This run uses the ASAP7 PDK with modified .lib files. The gates' delay, capacitance and power values were changed, so the results differ from those of the original ASAP7. The other PDK files (.lef, .gds, wire RC) are unchanged.

<file path="src/rtl/fifo_wr_arbiter.sv">
// Round-robin write arbiter: grants one of NREQ requesters a burst of up to BURST words
// into a shared FIFO, honouring full (stall) and threshold (no new bursts) flags.
module fifo_wr_arbiter #(
  parameter int unsigned DW    = 32,
  parameter int unsigned NREQ  = 4,
  parameter int unsigned BURST = 4,
  localparam int unsigned OW   = (NREQ > 1) ? $clog2(NREQ) : 1
) (
  input  logic               clk,
  input  logic               rst,
  input  logic [NREQ-1:0]    req,
  input  logic [NREQ*DW-1:0] req_data,
  output logic [NREQ-1:0]    req_ack,
  input  logic               fifo_full,
  input  logic               fifo_threshold,
  output logic               wr,
  output logic [DW-1:0]      data_fifo,
  output logic               busy,
  output logic [OW-1:0]      owner
);

  typedef enum logic {StIdle, StBurst} state_e;

  state_e          r_state, w_state_nxt;
  logic [OW-1:0]   r_owner, w_owner_nxt;
  logic [OW-1:0]   r_last, w_last_nxt;
  logic [3:0]      r_beat, w_beat_nxt;
  logic [OW-1:0]   w_win;
  logic            w_found;
  logic            w_sel_req;
  logic            w_wr;
  logic [DW-1:0]   w_sel_data;

  // Request and data of the current owner
  always_comb begin
    w_sel_req  = 1'b0;
    w_sel_data = '0;
    for (int unsigned i = 0; i < NREQ; i++) begin
      if (r_owner == OW'(i)) begin
        w_sel_req  = req[i];
        w_sel_data = req_data[i*DW +: DW];
      end
    end
  end

  // First set request scanning upward from last_owner+1, wrapping
  always_comb begin
    w_win   = '0;
    w_found = 1'b0;
    for (int unsigned k = 1; k <= NREQ; k++) begin
      for (int unsigned j = 0; j < NREQ; j++) begin
        if (!w_found && req[j] && (((32'(r_last) + k) % NREQ) == j)) begin
          w_win   = OW'(j);
          w_found = 1'b1;
        end
      end
    end
  end

  assign w_wr      = (r_state == StBurst) & w_sel_req & ~fifo_full & ~rst;
  assign wr        = w_wr;
  assign busy      = (r_state == StBurst);
  assign owner     = r_owner;
  assign data_fifo = busy ? w_sel_data : '0;

  always_comb begin
    req_ack = '0;
    for (int unsigned i = 0; i < NREQ; i++) begin
      req_ack[i] = w_wr && (r_owner == OW'(i));
    end
  end

  always_comb begin
    w_state_nxt = r_state;
    w_owner_nxt = r_owner;
    w_last_nxt  = r_last;
    w_beat_nxt  = r_beat;
    case (r_state)
      StIdle: begin
        if ((|req) && !fifo_threshold) begin
          w_state_nxt = StBurst;
          w_owner_nxt = w_win;
          w_beat_nxt  = 4'd0;
        end
      end
      StBurst: begin
        if (!w_sel_req) begin
          w_state_nxt = StIdle;
          w_last_nxt  = r_owner;
        end else if (w_wr) begin
          w_beat_nxt = r_beat + 4'd1;
          if (r_beat == 4'(BURST - 1)) begin
            w_state_nxt = StIdle;
            w_last_nxt  = r_owner;
          end
        end
      end
      default: w_state_nxt = StIdle;
    endcase
  end

  always_ff @(posedge clk) begin
    if (rst) begin
      r_state <= StIdle;
      r_owner <= '0;
      r_last  <= OW'(NREQ - 1);
      r_beat  <= 4'd0;
    end else begin
      r_state <= w_state_nxt;
      r_owner <= w_owner_nxt;
      r_last  <= w_last_nxt;
      r_beat  <= w_beat_nxt;
    end
  end

endmodule

</file>
<file path="config.mk">
export PLATFORM = asap7
export DESIGN_NAME = fifo_wr_arbiter
export DESIGN_NICKNAME = d
export VERILOG_FILES = /design/src/rtl/fifo_wr_arbiter.sv
export SDC_FILE = /design/constraint.sdc
export NUM_CORES = 1
export LEC_CHECK = 0
export ABC_AREA = 1
export BC_NLDM_LIB_FILES = /design/modified/asap7sc7p5t_AO_RVT_FF_nldm_211120.lib /design/modified/asap7sc7p5t_INVBUF_RVT_FF_nldm_220122.lib /design/modified/asap7sc7p5t_OA_RVT_FF_nldm_211120.lib /design/modified/asap7sc7p5t_SIMPLE_RVT_FF_nldm_211120.lib /design/modified/asap7sc7p5t_SEQ_RVT_FF_nldm_220123.lib
export BUFFER_PORTS_ARGS = -buffer_cell BUFx2_ASAP7_75t_R
export CAP_MARGIN = 20
export CORE_MARGIN = 1.2
export CORE_UTILIZATION = 44
export CORNER = BC
export CTS_CLUSTER_DIAMETER = 10
export CTS_CLUSTER_SIZE = 40
export DETAILED_ROUTE_END_ITERATION = 10
export GPL_ROUTABILITY_DRIVEN = 0
export PLACE_DENSITY = 0.95
export RECOVER_POWER = 25
export SLEW_MARGIN = 20
export SYNTH_ARGS = -nofsm -noshare
export SYNTH_HDL_FRONTEND = slang
export SYNTH_SLANG_ARGS = --single-unit
</file>
<file path="constraint.sdc">
# times in ps, capacitances in fF
create_clock -name clk -period 365 [get_ports clk]
set_input_delay 73 -clock clk [delete_from_list [all_inputs] [get_ports clk]]
set_output_delay 73 -clock clk [all_outputs]
set_load 1 [all_outputs]
</file>
<file path="asap7_excerpts/config.mk">
# Excerpt of asap7/config.mk
# A value set with ?= is a default, which the design's own settings replace.
export DONT_USE_CELLS          = *x1p*_ASAP7* *xp*_ASAP7*
export DONT_USE_CELLS          += SDF* ICG*
export PLACE_DENSITY ?= 0.60
export MIN_ROUTING_LAYER       ?= M2
export MIN_CLK_ROUTING_LAYER   ?= M4
export MAX_ROUTING_LAYER       ?= M7
</file>
<file path="asap7_excerpts/tech.lef">
# Excerpt of asap7/lef/asap7_tech_1x_201209.lef
LAYER M1
  TYPE ROUTING ;
  DIRECTION VERTICAL ;
  PITCH 0.036 ;
  WIDTH 0.018 ;
END M1
LAYER M2
  TYPE ROUTING ;
  DIRECTION HORIZONTAL ;
  WIDTH 0.018 ;
  PITCH 0.045 0.036 ;
END M2
LAYER M3
  TYPE ROUTING ;
  DIRECTION VERTICAL ;
  PITCH 0.036 ;
  WIDTH 0.018 ;
END M3
LAYER M4
  TYPE ROUTING ;
  DIRECTION HORIZONTAL ;
  PITCH 0.048 ;
  WIDTH 0.024 ;
END M4
LAYER M5
  TYPE ROUTING ;
  DIRECTION VERTICAL ;
  PITCH 0.048 ;
  WIDTH 0.024 ;
END M5
LAYER M6
  TYPE ROUTING ;
  DIRECTION HORIZONTAL ;
  PITCH 0.064 ;
  WIDTH 0.032 ;
END M6
LAYER M7
  TYPE ROUTING ;
  DIRECTION VERTICAL ;
  PITCH 0.064 ;
  WIDTH 0.032 ;
  TYPE ROUTING ;
  DIRECTION VERTICAL ;
END M7
# Excerpt of asap7/lef/asap7sc7p5t_28_R_1x_220121a.lef
SITE asap7sc7p5t
  CLASS CORE ;
  SIZE 0.054 BY 0.270 ;
END asap7sc7p5t
</file>
<file path="asap7_excerpts/setRC.tcl">
# Excerpt of asap7/setRC.tcl
# kohm/um and fF/um, for estimates until the routed wires are extracted.
set_layer_rc -layer M2 -resistance 4.62311E-02 -capacitance 1.84542E-01
set_layer_rc -layer M3 -resistance 3.63251E-02 -capacitance 1.53955E-01
set_layer_rc -layer M4 -resistance 2.03083E-02 -capacitance 1.89434E-01
set_layer_rc -layer M5 -resistance 1.93005E-02 -capacitance 1.71593E-01
set_layer_rc -layer M6 -resistance 1.18619E-02 -capacitance 1.76146E-01
set_layer_rc -layer M7 -resistance 1.25311E-02 -capacitance 1.47030E-01
set_wire_rc -signal -resistance 3.23151E-02 -capacitance 1.73323E-01
set_wire_rc -clock -resistance 5.13971E-02 -capacitance 1.44549E-01
</file>
<file path="asap7_excerpts/modified/cells.lib">
/* modified .lib (not the original values) */
/* Excerpt of the modified library that the flow read. It holds, for a selection of cell families,
   the type with the most instances after synthesis (run 1). It also covers part of the worst setup
   path after synthesis (run 1). Delay tables are given for some arcs of that path, cut to the rows
   and columns near its slews and loads. Of an arc's conditions, only those that set its delay on
   the path are kept. The other tables are samples, cut to their first index points. All files have
   the units and conditions of the first. Other cells, attributes and tables are omitted. */
/* /design/modified/asap7sc7p5t_AO_RVT_FF_nldm_211120.lib (modified) */
library (asap7sc7p5t_AO_RVT_FF_nldm_211120) {
  delay_model : table_lookup;
  capacitive_load_unit (1,ff);
  leakage_power_unit : "1pW";
  time_unit : "1ps";
  voltage_unit : "1V";
  input_threshold_pct_fall : 50;
  input_threshold_pct_rise : 50;
  nom_voltage : 0.77;
  output_threshold_pct_fall : 50;
  output_threshold_pct_rise : 50;
  slew_lower_threshold_pct_fall : 10;
  slew_lower_threshold_pct_rise : 10;
  slew_upper_threshold_pct_fall : 90;
  slew_upper_threshold_pct_rise : 90;
  lu_table_template (delay_template_7x7_x1) {
    variable_1 : input_net_transition;
    variable_2 : total_output_net_capacitance;
  }
  power_lut_template (power_template_7x7_x1) {
    variable_1 : input_transition_time;
    variable_2 : total_output_net_capacitance;
  }
  cell (AO21x1_ASAP7_75t_R) {
    area : 0.08748;
    pin (Y) {
      direction : output;
      function : "(A1 * A2) + (B)";
      timing () {
        related_pin : "A1";
        timing_sense : positive_unate;
        timing_type : combinational;
        cell_fall (delay_template_7x7_x1) {
          index_1 ("5, 10, 20");
          index_2 ("0.72, 1.44, 2.88");
          values ( \
            "13.8294, 15.9479, 19.6174", \
            "15.2771, 17.3943, 21.0686", \
            "18.0671, 20.2017, 23.8829" \
          );
        }
      }
    }
    pin (A1) {
      direction : input;
      capacitance : 0.465006;
      rise_capacitance : 0.465006;
      fall_capacitance : 0.458698;
    }
    pin (A2) {
      direction : input;
      capacitance : 0.47563;
      rise_capacitance : 0.47563;
      fall_capacitance : 0.475501;
    }
    pin (B) {
      direction : input;
      capacitance : 0.475847;
      rise_capacitance : 0.470113;
      fall_capacitance : 0.475847;
    }
  }
  cell (AO22x1_ASAP7_75t_R) {
    area : 0.13122;
    leakage_power () {
      value : 37.3764;
    }
    pin (Y) {
      direction : output;
      function : "(A1 * A2) + (B1 * B2)";
      internal_power () {
        related_pin : "B2";
        when : "(!A1 * !A2 * B1)";
        rise_power (power_template_7x7_x1) {
          index_1 ("5, 10, 20");
          index_2 ("0.72, 1.44, 2.88");
          values ( \
            "0.137462, 0.143082, 0.149181", \
            "0.132798, 0.138091, 0.144263", \
            "0.128666, 0.132206, 0.137224" \
          );
        }
      }
    }
    pin (A1) {
      direction : input;
      capacitance : 0.311341;
      rise_capacitance : 0.311341;
      fall_capacitance : 0.311165;
    }
    pin (A2) {
      direction : input;
      capacitance : 0.33832;
      rise_capacitance : 0.334166;
      fall_capacitance : 0.33832;
    }
    pin (B1) {
      direction : input;
      capacitance : 0.329614;
      rise_capacitance : 0.329614;
      fall_capacitance : 0.325721;
    }
    pin (B2) {
      direction : input;
      capacitance : 0.349597;
      rise_capacitance : 0.349597;
      fall_capacitance : 0.349164;
    }
  }
  cell (AOI22x1_ASAP7_75t_R) {
    area : 0.1458;
    pin (Y) {
      direction : output;
      function : "(!A1 * !B1) + (!A1 * !B2) + (!A2 * !B1) + (!A2 * !B2)";
      timing () {
        related_pin : "A2";
        timing_sense : negative_unate;
        timing_type : combinational;
        when : "(A1 * !B1 * B2)";
        cell_rise (delay_template_7x7_x1) {
          index_1 ("5, 10, 20");
          index_2 ("2.88, 5.76, 11.52");
          values ( \
            "13.6445, 20.8084, 35.0188", \
            "15.0162, 22.2475, 36.4744", \
            "18.0638, 25.2041, 39.4713" \
          );
        }
      }
    }
    pin (A1) {
      direction : input;
      capacitance : 0.899182;
      rise_capacitance : 0.899182;
      fall_capacitance : 0.88644;
    }
    pin (A2) {
      direction : input;
      capacitance : 1.00122;
      rise_capacitance : 1.00122;
      fall_capacitance : 1.0009;
    }
    pin (B1) {
      direction : input;
      capacitance : 0.827392;
      rise_capacitance : 0.826845;
      fall_capacitance : 0.827392;
    }
    pin (B2) {
      direction : input;
      capacitance : 0.93642;
      rise_capacitance : 0.925463;
      fall_capacitance : 0.93642;
    }
  }
}
/* /design/modified/asap7sc7p5t_INVBUF_RVT_FF_nldm_220122.lib (modified) */
library (asap7sc7p5t_INVBUF_RVT_FF_nldm_211120) {
  lu_table_template (delay_template_7x7_x1) {
    variable_1 : input_net_transition;
    variable_2 : total_output_net_capacitance;
  }
  cell (BUFx2_ASAP7_75t_R) {
    area : 0.0729;
    leakage_power () {
      value : 37.4008;
    }
    pin (Y) {
      direction : output;
      function : "A";
      timing () {
        related_pin : "A";
        timing_sense : positive_unate;
        timing_type : combinational;
        cell_rise (delay_template_7x7_x1) {
          index_1 ("5, 10, 20");
          index_2 ("1.44, 2.88, 5.76");
          values ( \
            "11.4214, 13.4798, 17.1297", \
            "12.7938, 14.8469, 18.4991", \
            "15.2259, 17.2662, 20.9091" \
          );
        }
      }
    }
    pin (A) {
      direction : input;
      capacitance : 0.432782;
      rise_capacitance : 0.432782;
      fall_capacitance : 0.43253;
    }
  }
  cell (INVx1_ASAP7_75t_R) {
    area : 0.04374;
    leakage_power () {
      value : 15.0035;
    }
    pin (Y) {
      direction : output;
      function : "!A";
      timing () {
        related_pin : "A";
        timing_sense : negative_unate;
        timing_type : combinational;
        cell_fall (delay_template_7x7_x1) {
          index_1 ("5, 10");
          index_2 ("1.44, 2.88, 5.76");
          values ( \
            "7.27182, 11.0915, 18.6951", \
            "9.04785, 12.9615, 20.491" \
          );
        }
      }
    }
    pin (A) {
      direction : input;
      capacitance : 0.656367;
      rise_capacitance : 0.656331;
      fall_capacitance : 0.656367;
    }
  }
}
/* /design/modified/asap7sc7p5t_OA_RVT_FF_nldm_211120.lib (modified) */
library (asap7sc7p5t_OA_RVT_FF_nldm_211120) {
  lu_table_template (delay_template_7x7_x1) {
    variable_1 : input_net_transition;
    variable_2 : total_output_net_capacitance;
  }
  power_lut_template (power_template_7x7_x1) {
    variable_1 : input_transition_time;
    variable_2 : total_output_net_capacitance;
  }
  cell (OA21x2_ASAP7_75t_R) {
    area : 0.10206;
    leakage_power () {
      value : 42.6215;
    }
    pin (Y) {
      direction : output;
      function : "(A1 * B) + (A2 * B)";
      timing () {
        related_pin : "A1";
        timing_sense : positive_unate;
        timing_type : combinational;
        cell_rise (delay_template_7x7_x1) {
          index_1 ("5, 10, 20");
          index_2 ("1.44, 2.88");
          values ( \
            "17.2003, 19.9833", \
            "18.8075, 21.5912", \
            "21.8889, 24.6439" \
          );
        }
      }
      internal_power () {
        related_pin : "B";
        when : "(!A1 * A2)";
        rise_power (power_template_7x7_x1) {
          index_1 ("5, 10, 20");
          index_2 ("1.44, 2.88");
          values ( \
            "0.203412, 0.212825", \
            "0.197885, 0.206673", \
            "0.193429, 0.199718" \
          );
        }
      }
    }
    pin (A1) {
      direction : input;
      capacitance : 0.587439;
      rise_capacitance : 0.579614;
      fall_capacitance : 0.587439;
    }
    pin (A2) {
      direction : input;
      capacitance : 0.616065;
      rise_capacitance : 0.616065;
      fall_capacitance : 0.616;
    }
    pin (B) {
      direction : input;
      capacitance : 0.604505;
      rise_capacitance : 0.604505;
      fall_capacitance : 0.597789;
    }
  }
}
/* /design/modified/asap7sc7p5t_SIMPLE_RVT_FF_nldm_211120.lib (modified) */
library (asap7sc7p5t_SIMPLE_RVT_FF_nldm_250407) {
  lu_table_template (delay_template_7x7) {
    variable_1 : input_net_transition;
    variable_2 : total_output_net_capacitance;
  }
  cell (AND3x1_ASAP7_75t_R) {
    area : 0.08748;
    cell_leakage_power : 36.1101;
    leakage_power () {
      value : 36.1101;
    }
    pin (Y) {
      direction : output;
      function : "(A * B * C)";
      timing () {
        related_pin : "A";
        timing_sense : positive_unate;
        timing_type : combinational;
        cell_rise (delay_template_7x7) {
          index_1 ("20, 40");
          index_2 ("0.72, 1.44");
          values ( \
            "13.2972, 15.0426", \
            "15.5841, 17.347" \
          );
        }
      }
    }
    pin (A) {
      direction : input;
      capacitance : 0.509591;
      rise_capacitance : 0.508889;
      fall_capacitance : 0.509591;
    }
    pin (B) {
      direction : input;
      capacitance : 0.477709;
      rise_capacitance : 0.477709;
      fall_capacitance : 0.468995;
    }
    pin (C) {
      direction : input;
      capacitance : 0.503425;
      rise_capacitance : 0.503425;
      fall_capacitance : 0.494113;
    }
  }
  cell (NAND2x1_ASAP7_75t_R) {
    area : 0.08748;
    cell_leakage_power : 37.9719;
    leakage_power () {
      value : 37.9719;
    }
    pin (Y) {
      direction : output;
      function : "(!A) + (!B)";
      timing () {
        related_pin : "A";
        timing_sense : negative_unate;
        timing_type : combinational;
        cell_rise (delay_template_7x7) {
          index_1 ("5, 10");
          index_2 ("0.72, 1.44, 2.88");
          values ( \
            "7.67739, 9.65963, 13.5128", \
            "9.30004, 11.2941, 15.1735" \
          );
        }
      }
    }
    pin (A) {
      direction : input;
      capacitance : 1.00345;
      rise_capacitance : 1.00345;
      fall_capacitance : 0.972138;
    }
    pin (B) {
      direction : input;
      capacitance : 1.00491;
      rise_capacitance : 1.00341;
      fall_capacitance : 1.00491;
    }
  }
  cell (NOR2x1_ASAP7_75t_R) {
    area : 0.08748;
    cell_leakage_power : 21.5603;
    leakage_power () {
      value : 21.5603;
    }
    pin (Y) {
      direction : output;
      function : "(!A * !B)";
      timing () {
        related_pin : "A";
        timing_sense : negative_unate;
        timing_type : combinational;
        cell_rise (delay_template_7x7) {
          index_1 ("5, 10, 20");
          index_2 ("0.72, 1.44, 2.88");
          values ( \
            "4.94239, 6.31843, 9.00979", \
            "5.83015, 7.25011, 9.95494", \
            "6.97387, 8.66686, 11.6724" \
          );
        }
      }
    }
    pin (A) {
      direction : input;
      capacitance : 1.1766;
      rise_capacitance : 1.13697;
      fall_capacitance : 1.1766;
    }
    pin (B) {
      direction : input;
      capacitance : 1.19253;
      rise_capacitance : 1.19253;
      fall_capacitance : 1.19041;
    }
  }
  cell (OR2x2_ASAP7_75t_R) {
    area : 0.08748;
    cell_leakage_power : 70.4873;
    leakage_power () {
      value : 70.4873;
    }
    pin (Y) {
      direction : output;
      function : "(A) + (B)";
      timing () {
        related_pin : "A";
        timing_sense : positive_unate;
        timing_type : combinational;
        cell_rise (delay_template_7x7) {
          index_1 ("5, 10");
          index_2 ("1.44, 2.88");
          values ( \
            "10.2843, 11.9801", \
            "11.408, 13.0994" \
          );
        }
      }
    }
    pin (A) {
      direction : input;
      capacitance : 0.631531;
      rise_capacitance : 0.617662;
      fall_capacitance : 0.631531;
    }
    pin (B) {
      direction : input;
      capacitance : 0.629246;
      rise_capacitance : 0.629246;
      fall_capacitance : 0.628618;
    }
  }
  cell (XOR2x2_ASAP7_75t_R) {
    area : 0.16038;
    cell_leakage_power : 111.981;
    leakage_power () {
      value : 111.981;
    }
    pin (Y) {
      direction : output;
      function : "(A * !B) + (!A * B)";
      timing () {
        related_pin : "A";
        timing_sense : non_unate;
        timing_type : combinational;
        cell_rise (delay_template_7x7) {
          index_1 ("5, 10, 20");
          index_2 ("1.44, 2.88");
          values ( \
            "28.8692, 32.1002", \
            "30.703, 33.9391", \
            "33.8923, 37.1311" \
          );
        }
      }
    }
    pin (A) {
      direction : input;
      capacitance : 0.995826;
      rise_capacitance : 0.918719;
      fall_capacitance : 0.995826;
    }
    pin (B) {
      direction : input;
      capacitance : 1.08174;
      rise_capacitance : 1.08174;
      fall_capacitance : 1.0752;
    }
  }
}
/* /design/modified/asap7sc7p5t_SEQ_RVT_FF_nldm_220123.lib (modified) */
library (asap7sc7p5t_SEQ_RVT_FF_nldm_220123) {
  lu_table_template (delay_template_7x7) {
    variable_1 : input_net_transition;
    variable_2 : total_output_net_capacitance;
  }
  power_lut_template (passive_power_template_7x1) {
    variable_1 : input_transition_time;
  }
  cell (DFFHQNx1_ASAP7_75t_R) {
    area : 0.2916;
    leakage_power () {
      value : 63.2932;
    }
    pin (QN) {
      direction : output;
      function : "IQN";
      timing () {
        related_pin : "CLK";
        timing_sense : non_unate;
        timing_type : rising_edge;
        cell_rise (delay_template_7x7) {
          index_1 ("5, 10, 20");
          index_2 ("0.72, 1.44, 2.88");
          values ( \
            "29.7043, 32.6359, 37.429", \
            "31.0885, 33.985, 38.7835", \
            "33.3447, 36.278, 41.0702" \
          );
        }
      }
    }
    pin (CLK) {
      direction : input;
      capacitance : 0.464589;
      rise_capacitance : 0.46053;
      fall_capacitance : 0.464589;
      internal_power () {
        when : "(!D * !QN)";
        fall_power (passive_power_template_7x1) {
          index_1 ("5, 10");
          values ( \
            "0.627747, 0.62268" \
          );
        }
      }
    }
    pin (D) {
      direction : input;
      capacitance : 0.553001;
      rise_capacitance : 0.553001;
      fall_capacitance : 0.551138;
    }
    ff (IQN,IQNN) {
      clocked_on : "CLK";
      next_state : "!D";
    }
  }
}
</file>
# results with the modified .lib
Cells and area after synthesis (run 1), for the excerpt's cell types:

Instances and area
* AO22x1: count 64, area 8.398 µm²
* OA21x2: count 34, area 3.470 µm²
* BUFx2: count 17, area 1.239 µm²
* INVx1: count 15, area 0.656 µm²
* NOR2x1: count 14, area 1.225 µm²
* AND3x1: count 10, area 0.875 µm²
* DFFHQNx1: count 9, area 2.624 µm²
* NAND2x1: count 7, area 0.612 µm²
* AO21x1: count 6, area 0.525 µm²
* AOI22x1: count 2, area 0.292 µm²
* OR2x2: count 2, area 0.175 µm²
* XOR2x2: count 1, area 0.160 µm²
* types not in the excerpt (20): count 47, area 5.293 µm²
* total: count 228, area 25.544 µm²

Slew, load and delay along the worst setup path after synthesis (run 1):

No wires, ideal clock.

* path kind: input to output
* input arrival: 73.0 ps

Arc by arc
* INVx1: arc A -> Y, transitions rise -> fall, input transition 0.0 ps, load 1.87 fF, cell delay 6.6 ps, arrival at the output 79.6 ps
* AO21x1: arc A1 -> Y, transitions fall -> fall, input transition 11.1 ps, load 1.00 fF, cell delay 16.4 ps, arrival at the output 96.0 ps
* AOI22x1: arc A2 -> Y, transitions fall -> rise, input transition 8.3 ps, load 4.22 fF, cell delay 17.9 ps, arrival at the output 113.9 ps
* AND3x1: arc A -> Y, transitions rise -> rise, input transition 31.3 ps, load 1.00 fF, cell delay 15.3 ps, arrival at the output 129.2 ps

* data arrival time: 129.2 ps
* required time: 292.0 ps
* slack: 162.8 ps

# results with the modified .lib
==> results.json, run 1 <==
{
  "yosysMostFrequentCell": "AO22x1",
  "ios": 176,
  "ys_types": 32,
  "antenna_cells": 0,
  "r2r_setup_slack_ps": 173,
  "ys_ff_latch": 9,
  "cts_buffers": 3,
  "synthTopCellsByArea": "AO22x1 (33%), OA21x2 (14%), DFFHQNx1 (10%)",
  "grtUsageTotal": 0.115,
  "area_delta_synth_final_pct": 48.6,
  "drt_iter0_markers": 78,
  "cpLargestDelayFamily": "compound AO/OA/AOI/OAI gates",
  "vdd_drop_max_mv": 1.22,
  "tightest_slew_ps": 84.7,
  "post-route-period-util": 0.747,
  "grt_pass1_wl_mm": 1.47,
  "synth_top_area_frac": 0.329,
  "grt_overflow_total": 0,
  "post-route-util": 0.689,
  "fin_crit_ps": 273,
  "wl_per_cell_um": 2.26,
  "clk_pin_slew_ps": 11,
  "hold_viol_final": 0,
  "core-area_sq_um": 55.1,
  "die_h_um": 10.0,
  "cts_tree": "done",
  "status": "completed",
  "worstPathArrival_ps": 200,
  "clock-sinks": 9,
  "setup_viol": 0,
  "synth.cell_area_sq_um": 25.5,
  "reg2reg_depth": 10,
  "startpoint": "owner[1]",
  "crit_end": "data_fifo[8]",
  "initial_core_util": 0.463,
  "powerDensity_nw_per_um2": 5450,
  "grt_pass1_vias": 2898,
  "cts-root-buf": "BUFx2",
  "drt_wl_total_um": 989,
  "ant_nets": 0,
  "use_m4": 0.0641,
  "drive_gt1_frac": 0.607,
  "max_freq_mhz": 3670,
  "io_buffers": 175,
  "synth_nets": 364,
  "routed_via_density": 7.13,
  "die_w_um": 10.0,
  "hold_path_class": "reg -> reg",
  "path_buf_inv": 2,
  "yosysSeqAreaShare": 0.103,
  "rsz0062_at_grt": "false",
  "die_area_sq_um": 100,
  "post-cts-setup-buffers": 0,
  "final_nets": 521,
  "cp_slowest_cell": "DFFHQNx1",
  "dr.pass1.iters": 2,
  "reg2reg_from": "busy",
  "maxSlewViolCount": 0,
  "clk_latency_ps": 25,
  "grt_busiest_layer": "M3",
  "finalSetupTns_ps": 0,
  "relSlewSlack": 0.735,
  "crit_type": "reg -> out",
  "grtUsagem3": 0.221,
  "start_kind": "register",
  "worst_clock_skew_ps": 1.29,
  "worstSetupEndpointType": "output pin",
  "yosys_most_used_dff": "DFFHQNx1",
  "path_max_fanout": 33,
  "worstPathCellList": "INVx1, NOR2x1, AO22x1, OA21x2, BUFx2",
  "drc": 0,
  "htreeDepth": 1,
  "crit_required_ps": 292,
  "rows": 27,
  "post-dp-hpwl_um": 831,
  "async_flop_share": 0,
  "via_count": 3122,
  "hold_buffers": 0,
  "yosysWarningCount": 1,
  "avgSynthCellArea_sq_um": 0.112,
  "ys_top_cells_by_count": "AO22x1 (64), OA21x2 (34), BUFx2 (17), INVx1 (15), NOR2x1 (14)",
  "yosysTopAreaCell": "AO22x1",
  "gr-usage-m2": 0.213,
  "p_leak_nw": 10.1,
  "postSynthCellCount": 228,
  "regToRegEndpoint": "owner[0]",
  "cts_resized": 0,
  "cp.depth": 5,
  "cap_violations": 0,
  "grt_max_degree": 35,
  "cts_buffer_depth": 2,
  "critical_path.max_stage_delay_ps": 43
}
[how the worst min path moves through the flow]
stage | from | end | cells past startpoint
after floorplan | r_beat[2] | r_beat[2] | 1
after global placement | r_beat[2] | r_beat[2] | 1
after detailed placement | r_beat[2] | r_beat[2] | 1
after CTS | r_beat[2] | r_beat[2] | 1
after global routing | r_beat[2] | r_beat[2] | 1
final | r_beat[2] | r_beat[2] | 1
[stage by stage]
step | power (mW) | cells | instance area, sq um | worst slack [ps] | hold WS, ps
after floorplan | 0.139 | 228 | 25.5 | 163 | 34.1
after global placement | 0.177 | 434 | 37.7 | 130 | 35.1
after detailed placement | 0.179 | 434 | 37.7 | 129 | 36.1
after CTS | 0.207 | 438 | 38.0 | 108 | 36.3
after global routing | 0.216 | 438 | 38.0 | 85.9 | 37.8
final | 0.207 | 438 | 38.0 | 92.2 | 36.3
[state kept, by name, indices dropped and copies added, names as in the netlist]
register,cells
r_last,2
r_beat,4
owner,2
busy,1
[report_power, final]
| part | internal (mW) | switching, mW |
|---|---|---|
| clock network | 0.0162 | 0.0120 |
| logic | 0.0797 | 0.0582 |
| registers | 0.0353 | 0.00543 |
[cell families after synthesis]
group	Yosys count	share of synthesized area
xor+xnor	1	0.00628
compound gates	121	0.565
flops	9	0.103
buf+inv	43	0.126
simple gates	54	0.200
[layer usage]
layer / wire [um] / vias to the layer above
M7: 0 / -
M6: 0 / 0
M5: 95 / 2
M4: 197 / 97
M3: 425 / 328
M2: 270 / 1524
M1: - / 1171
[cell type report]
cell class,instances,area [sq um]
multi-input combinational,176,19.7
fill,309,17.2
timing repair buffer,176,12.8
sequential,9,2.62
tap,54,1.57
inverter,19,0.904
clock buffer,4,0.321
[worst reg2reg max path, delay by kind of cell (launching register included)]
kind | cells | stage delay (ps)
AOI/OAI and AO/OA | 3 | 27
buffers and inverters | 2 | 48
DFF | 1 | 41
and+or+nand+nor | 5 | 68
[cells in the final DEF (no fill, tap or decap)]
cell,count
OR2x2,2
OR3x1,1
OAI21x1,6
AND2x4,1
NAND2x1,7
AND2x2,7
AND3x1,10
AO32x1,1
OR5x1,1
BUFx4,1
AO21x1,6
DFFHQNx1,9
XOR2x2,1
NOR2x1,14
AO22x1,64
AND4x2,2
AND5x1,1
AOI21x1,8
INVx6,1
AND4x1,2
BUFx2,179
AND3x2,3
NOR2x2,2
OA21x2,34
OR4x1,1
INVx1,18
AOI22x1,2
Note: power is estimated with default switching activity, not from simulation.
==> run 2: changes to the inputs <==
CORE_UTILIZATION = 41   (was 44)
PLACE_DENSITY = 0.91   (was 0.95)
clock period = 280 ps   (was 365 ps; I/O delays follow)
# results with the modified .lib
==> run 2 against run 1 <==
  * Register-to-register slack got worse by 70 ps
  * Critical endpoint is now data_fifo[23]
  * Critical path depth unchanged
  * Via count down 3.7%
==> results.json, run 2 (same netlist as run 1, synthesis figures left out) <==
{
  "largest_register": "r_beat",
  "wl_m4_um": 129,
  "vdd_drop_max_mv": 1.69,
  "crit_type": "reg -> out",
  "wl_m3_um": 388,
  "relSlewSlack": 0.733,
  "drt_wl_total_um": 934,
  "fin_crit_ps": 253,
  "hold_buffers": 0,
  "routed_via_density": 6.82,
  "status": "completed",
  "stdcell_area_sq_um": 38.1,
  "worstPathArrival_ps": 197,
  "maxSlewViolCount": 0,
  "final_common_cell": "BUFx2",
  "post-route-util": 0.643,
  "area_delta_synth_final_pct": 49.0,
  "core-area_sq_um": 59.2,
  "clock-sinks": 9,
  "cts-root-buf": "BUFx2",
  "startpoint": "owner[1]",
  "ant_nets": 0,
  "worstSetupEndpointType": "output pin",
  "place_area_sq_um": 37.8,
  "hold_path_class": "reg -> reg",
  "max_freq_mhz": 3950,
  "grt_overflow_total": 0,
  "path_max_fanout": 33,
  "antenna_cells": 0,
  "cts_resized": 0,
  "crit_required_ps": 224,
  "finalSetupTns_ps": 0,
  "tightest_slew_ps": 85.4,
  "htreeDepth": 1,
  "cts_buffers": 3,
  "layout_common_cells": "BUFx2 (179), AO22x1 (64), OA21x2 (34), INVx1 (17), NOR2x1 (15)",
  "clk_pin_slew_ps": 11,
  "final_nets": 522,
  "largest_reg_flops": 4,
  "start_kind": "register",
  "ios": 176,
  "cts_buffer_depth": 2,
  "p_leak_nw": 10.1,
  "rsz0062_at_grt": "false",
  "die_area_sq_um": 106,
  "m2Wirelength_um": 304,
  "drive_gt1_frac": 0.608,
  "post-route-period-util": 0.904,
  "reg2reg_from": "owner[1]",
  "cap_violations": 0,
  "initial_core_util": 0.432,
  "die_h_um": 10.3,
  "grt_pass1_wl_mm": 1.41,
  "clk_latency_ps": 24,
  "io_buffers": 175,
  "powerDensity_nw_per_um2": 7030,
  "worst_clock_skew_ps": 1.58,
  "fin_ws_ps": 26.8,
  "drt_iter0_markers": 99,
  "grtUsageTotal": 0.102,
  "grt_max_degree": 35,
  "via_count": 3006,
  "dr.pass1.iters": 4,
  "hold_viol_final": 0,
  "setup_viol": 0,
  "cts_tree": "done",
  "pre_cts_slack_ps": 68.0,
  "drc": 0,
  "die_w_um": 10.3,
  "wl_per_cell_um": 2.12,
  "rows": 28,
  "post-cts-setup-buffers": 0,
  "post-dp-hpwl_um": 795,
  "grt_pass1_vias": 2823,
  "hp-start": "r_beat[2]"
}
run 2: changes by cell type in the layout (fill, tap and decap cells not counted), sizes merged:
cell  delta
BUF      +1
run 2: critical path, stage by stage (launching register included):
cell,delay [ps]
DFFHQNx1,44
INVx1,25
NOR2x1,32
AO22x1,33
OA21x2,19
BUFx2,12
run 2: per-layer routing:
| metal | GRT usage | share of wire | vias to the layer above |
|---|---|---|---|
| M1 | - | - | 1173 |
| M2 | 0.207 | 0.33 | 1472 |
| M3 | 0.178 | 0.42 | 265 |
| M4 | 0.0450 | 0.14 | 96 |
| M5 | 0.0725 | 0.12 | 0 |
| M6 | 0 | 0 | 0 |
| M7 | 0 | 0 | - |
run 2: metrics by stage:
| step | instances | power, mW | hold slack (ps) |
|---|---|---|---|
| 3_3_place_gp | 437 | 0.232 | 34.9 |
| 3_5_place_dp | 437 | 0.234 | 35.9 |
| 6_report | 441 | 0.268 | 35.8 |
| 2_1_floorplan | 228 | 0.181 | 34.1 |
| 5_1_grt | 441 | 0.280 | 38.0 |
| 4_1_cts | 441 | 0.270 | 36.1 |
run 2: final cells by class:
type / count / area, sq um
Clock buffer: 4 / 0.321
Fill cell: 350 / 21.1
Inverter: 19 / 0.919
Multi-Input combinational cell: 176 / 19.6
Sequential cell: 9 / 2.62
Tap cell: 56 / 1.63
Timing Repair Buffer: 177 / 12.9
run 2: final timing paths:
kind              depth (start not counted)             to  slack [ps]
setup / recovery                          5  data_fifo[23]          27
hold / removal                            1      r_beat[2]          36
setup reg to reg                          6      r_beat[2]         103
hold reg to reg                           1      r_beat[2]          36
run 2: report_power, final:
part / internal (mW) / switching [mW] / leakage, nW
logic: 0.104 / 0.0749 / 9.47
clock network: 0.0211 / 0.0150 / 0.0888
registers: 0.0460 / 0.00668 / 0.590
total: 0.171 / 0.0966 / 10.1
==> run 3: changes to the inputs <==
==> constraint.sdc (replaced) <==
# times in ps, capacitances in fF
create_clock -name clk -period 280 [get_ports clk]
set_input_delay 0 -clock clk [delete_from_list [all_inputs] [get_ports clk]]
set_output_delay 0 -clock clk [all_outputs]
set_load 1 [all_outputs]
# results with the modified .lib
==> run 3 against run 2 <==
  * Via count up 0.30%
  * Die area unchanged
  * Clock-buffer cell count unchanged
  * Sequential power about the same
  * Critical path depth unchanged
  * Utilization up 0.34 points
  * Register-to-register slack worse by 18 ps
  * Combinational power about the same
  * Maximum frequency up 29%
  * Sequential share of layout area about the same
  * Power up 0.59%
  * Clock skew down 0.22 ps
  * Critical path type unchanged
  * Largest cell class unchanged
==> results.json, run 3 (same netlist as run 1, synthesis figures left out) <==
{
  "status": "completed",
  "final_nets": 525,
  "rsz0062_at_grt": "false",
  "crit_required_ps": 280,
  "r2r_setup_slack_ps": 85,
  "vdd_drop_max_mv": 1.60,
  "grtUsageTotal": 0.105,
  "ios": 176,
  "whs_ps": 2.19,
  "hold_viol_final": 0,
  "p_leak_nw": 10.2,
  "die_area_sq_um": 106,
  "largest_reg_flops": 4,
  "ant_nets": 0,
  "antenna_cells": 0,
  "worstSetupEndpointType": "output pin",
  "hold_path_class": "in -> reg",
  "relSlewSlack": 0.740,
  "drive_gt1_frac": 0.611,
  "hp-start": "req[3]",
  "htreeDepth": 1,
  "clk_latency_ps": 24,
  "drt_wl_total_um": 944,
  "path_max_fanout": 33,
  "routed_via_density": 6.79,
  "via_count": 3015,
  "die_w_um": 10.3,
  "rows": 28,
  "wl_m3_um": 399,
  "max_freq_mhz": 5090,
  "initial_core_util": 0.432,
  "tightest_slew_ps": 83.2,
  "wl_per_cell_um": 2.13,
  "crit_type": "reg -> out",
  "min_to": "owner[1]",
  "cts_tree": "done",
  "clock-sinks": 9,
  "cap_violations": 0,
  "core-area_sq_um": 59.2,
  "io_buffers": 175,
  "m2Wirelength_um": 320,
  "finalSetupTns_ps": 0,
  "cts_resized": 0,
  "regToRegEndpoint": "owner[0]",
  "wl_m4_um": 125,
  "post-dp-hpwl_um": 797,
  "layout_common_cells": "BUFx2 (183), AO22x1 (64), OA21x2 (34), INVx1 (17), NOR2x1 (15)",
  "post-route-period-util": 0.701,
  "grt_pass1_wl_mm": 1.45,
  "grt_max_degree": 35,
  "die_h_um": 10.3,
  "cts_buffer_depth": 2,
  "drc": 0,
  "maxSlewViolCount": 0,
  "grt_pass1_vias": 2922,
  "final_common_cell": "BUFx2",
  "worstPathArrival_ps": 196,
  "hold_depth": 4,
  "reg2reg_from": "busy",
  "multi_input_area_sq_um": 19.6,
  "seq_area_sq_um": 2.62,
  "fin_crit_ps": 196,
  "pre_cts_slack_ps": 96.3,
  "instances_no_fill": 444,
  "fin_ws_ps": 83.6,
  "clk_pin_slew_ps": 11,
  "dp.cells": 436,
  "worst_clock_skew_ps": 1.37,
  "dr.pass1.iters": 3,
  "area_delta_synth_final_pct": 49.8,
  "fillCellCount": 330,
  "grt_overflow_total": 0,
  "cts-root-buf": "BUFx2",
  "powerDensity_nw_per_um2": 7030,
  "drt_iter0_markers": 57,
  "setup_viol": 0,
  "reg2reg_depth": 10,
  "cts_buffers": 3,
  "start_kind": "register",
  "largest_register": "r_beat"
}
## run 3: cell count changes in the layout (fill, tap and decap cells not counted), sizes merged
cell and delta:
BUF +3
## run 3: repair_timing
item | CTS | global route
hold buffers | 4 | 0
setup buffers | 0 | 0
hold endpoints to repair | 5 | 0
setup endpoints to repair | 0 | 0
## run 3: metal layers
layer	global-route usage	vias up	share of wire
M6	0	0	0
M4	0.0357	101	0.13
M5	0.0659	0	0.10
M2	0.220	1462	0.34
M7	0	-	0
M3	0.192	273	0.42
M1	-	1179	-
## run 3: critical path, stage by stage, from the launching register on
cell      delay [ps]
DFFHQNx1          44
INVx1             25
NOR2x1            36
AO22x1            32
OA21x2            18
BUFx2             13
## run 3: worst max-delay path by stage
| stage | start | end | slack [ps] |
|---|---|---|---|
| finish | owner[1] | data_fifo[27] | 84 |
| global route | owner[0] | data_fifo[27] | 74 |
| CTS | owner[1] | data_fifo[27] | 96 |
| detailed placement | owner[1] | r_beat[2] | 96 |
| global placement | owner[1] | r_beat[2] | 100 |
| floorplan | r_last[1] | owner[1] | 130 |
## run 3: power by group
group / switching [mW] / internal, mW
clock: 0.0152 / 0.0211
sequential: 0.00677 / 0.0460
combinational: 0.0756 / 0.104
total: 0.0975 / 0.172
## run 3: area by class of cell
type | instances | share of cell area
Clock buffer | 4 | 0.00838
Inverter | 19 | 0.0240
Multi-Input combinational cell | 176 | 0.513
Sequential cell | 9 | 0.0686
Tap cell | 56 | 0.0427
Timing Repair Buffer | 180 | 0.343
## run 3: through the flow
stage / utilization / total power, mW / instance area [sq um]
global placement: 0.638 / 0.231 / 37.8
CTS: 0.648 / 0.271 / 38.4
global route: 0.646 / 0.282 / 38.3
detailed placement: 0.638 / 0.234 / 37.8
floorplan: - / 0.181 / 25.5
finish: 0.646 / 0.269 / 38.3
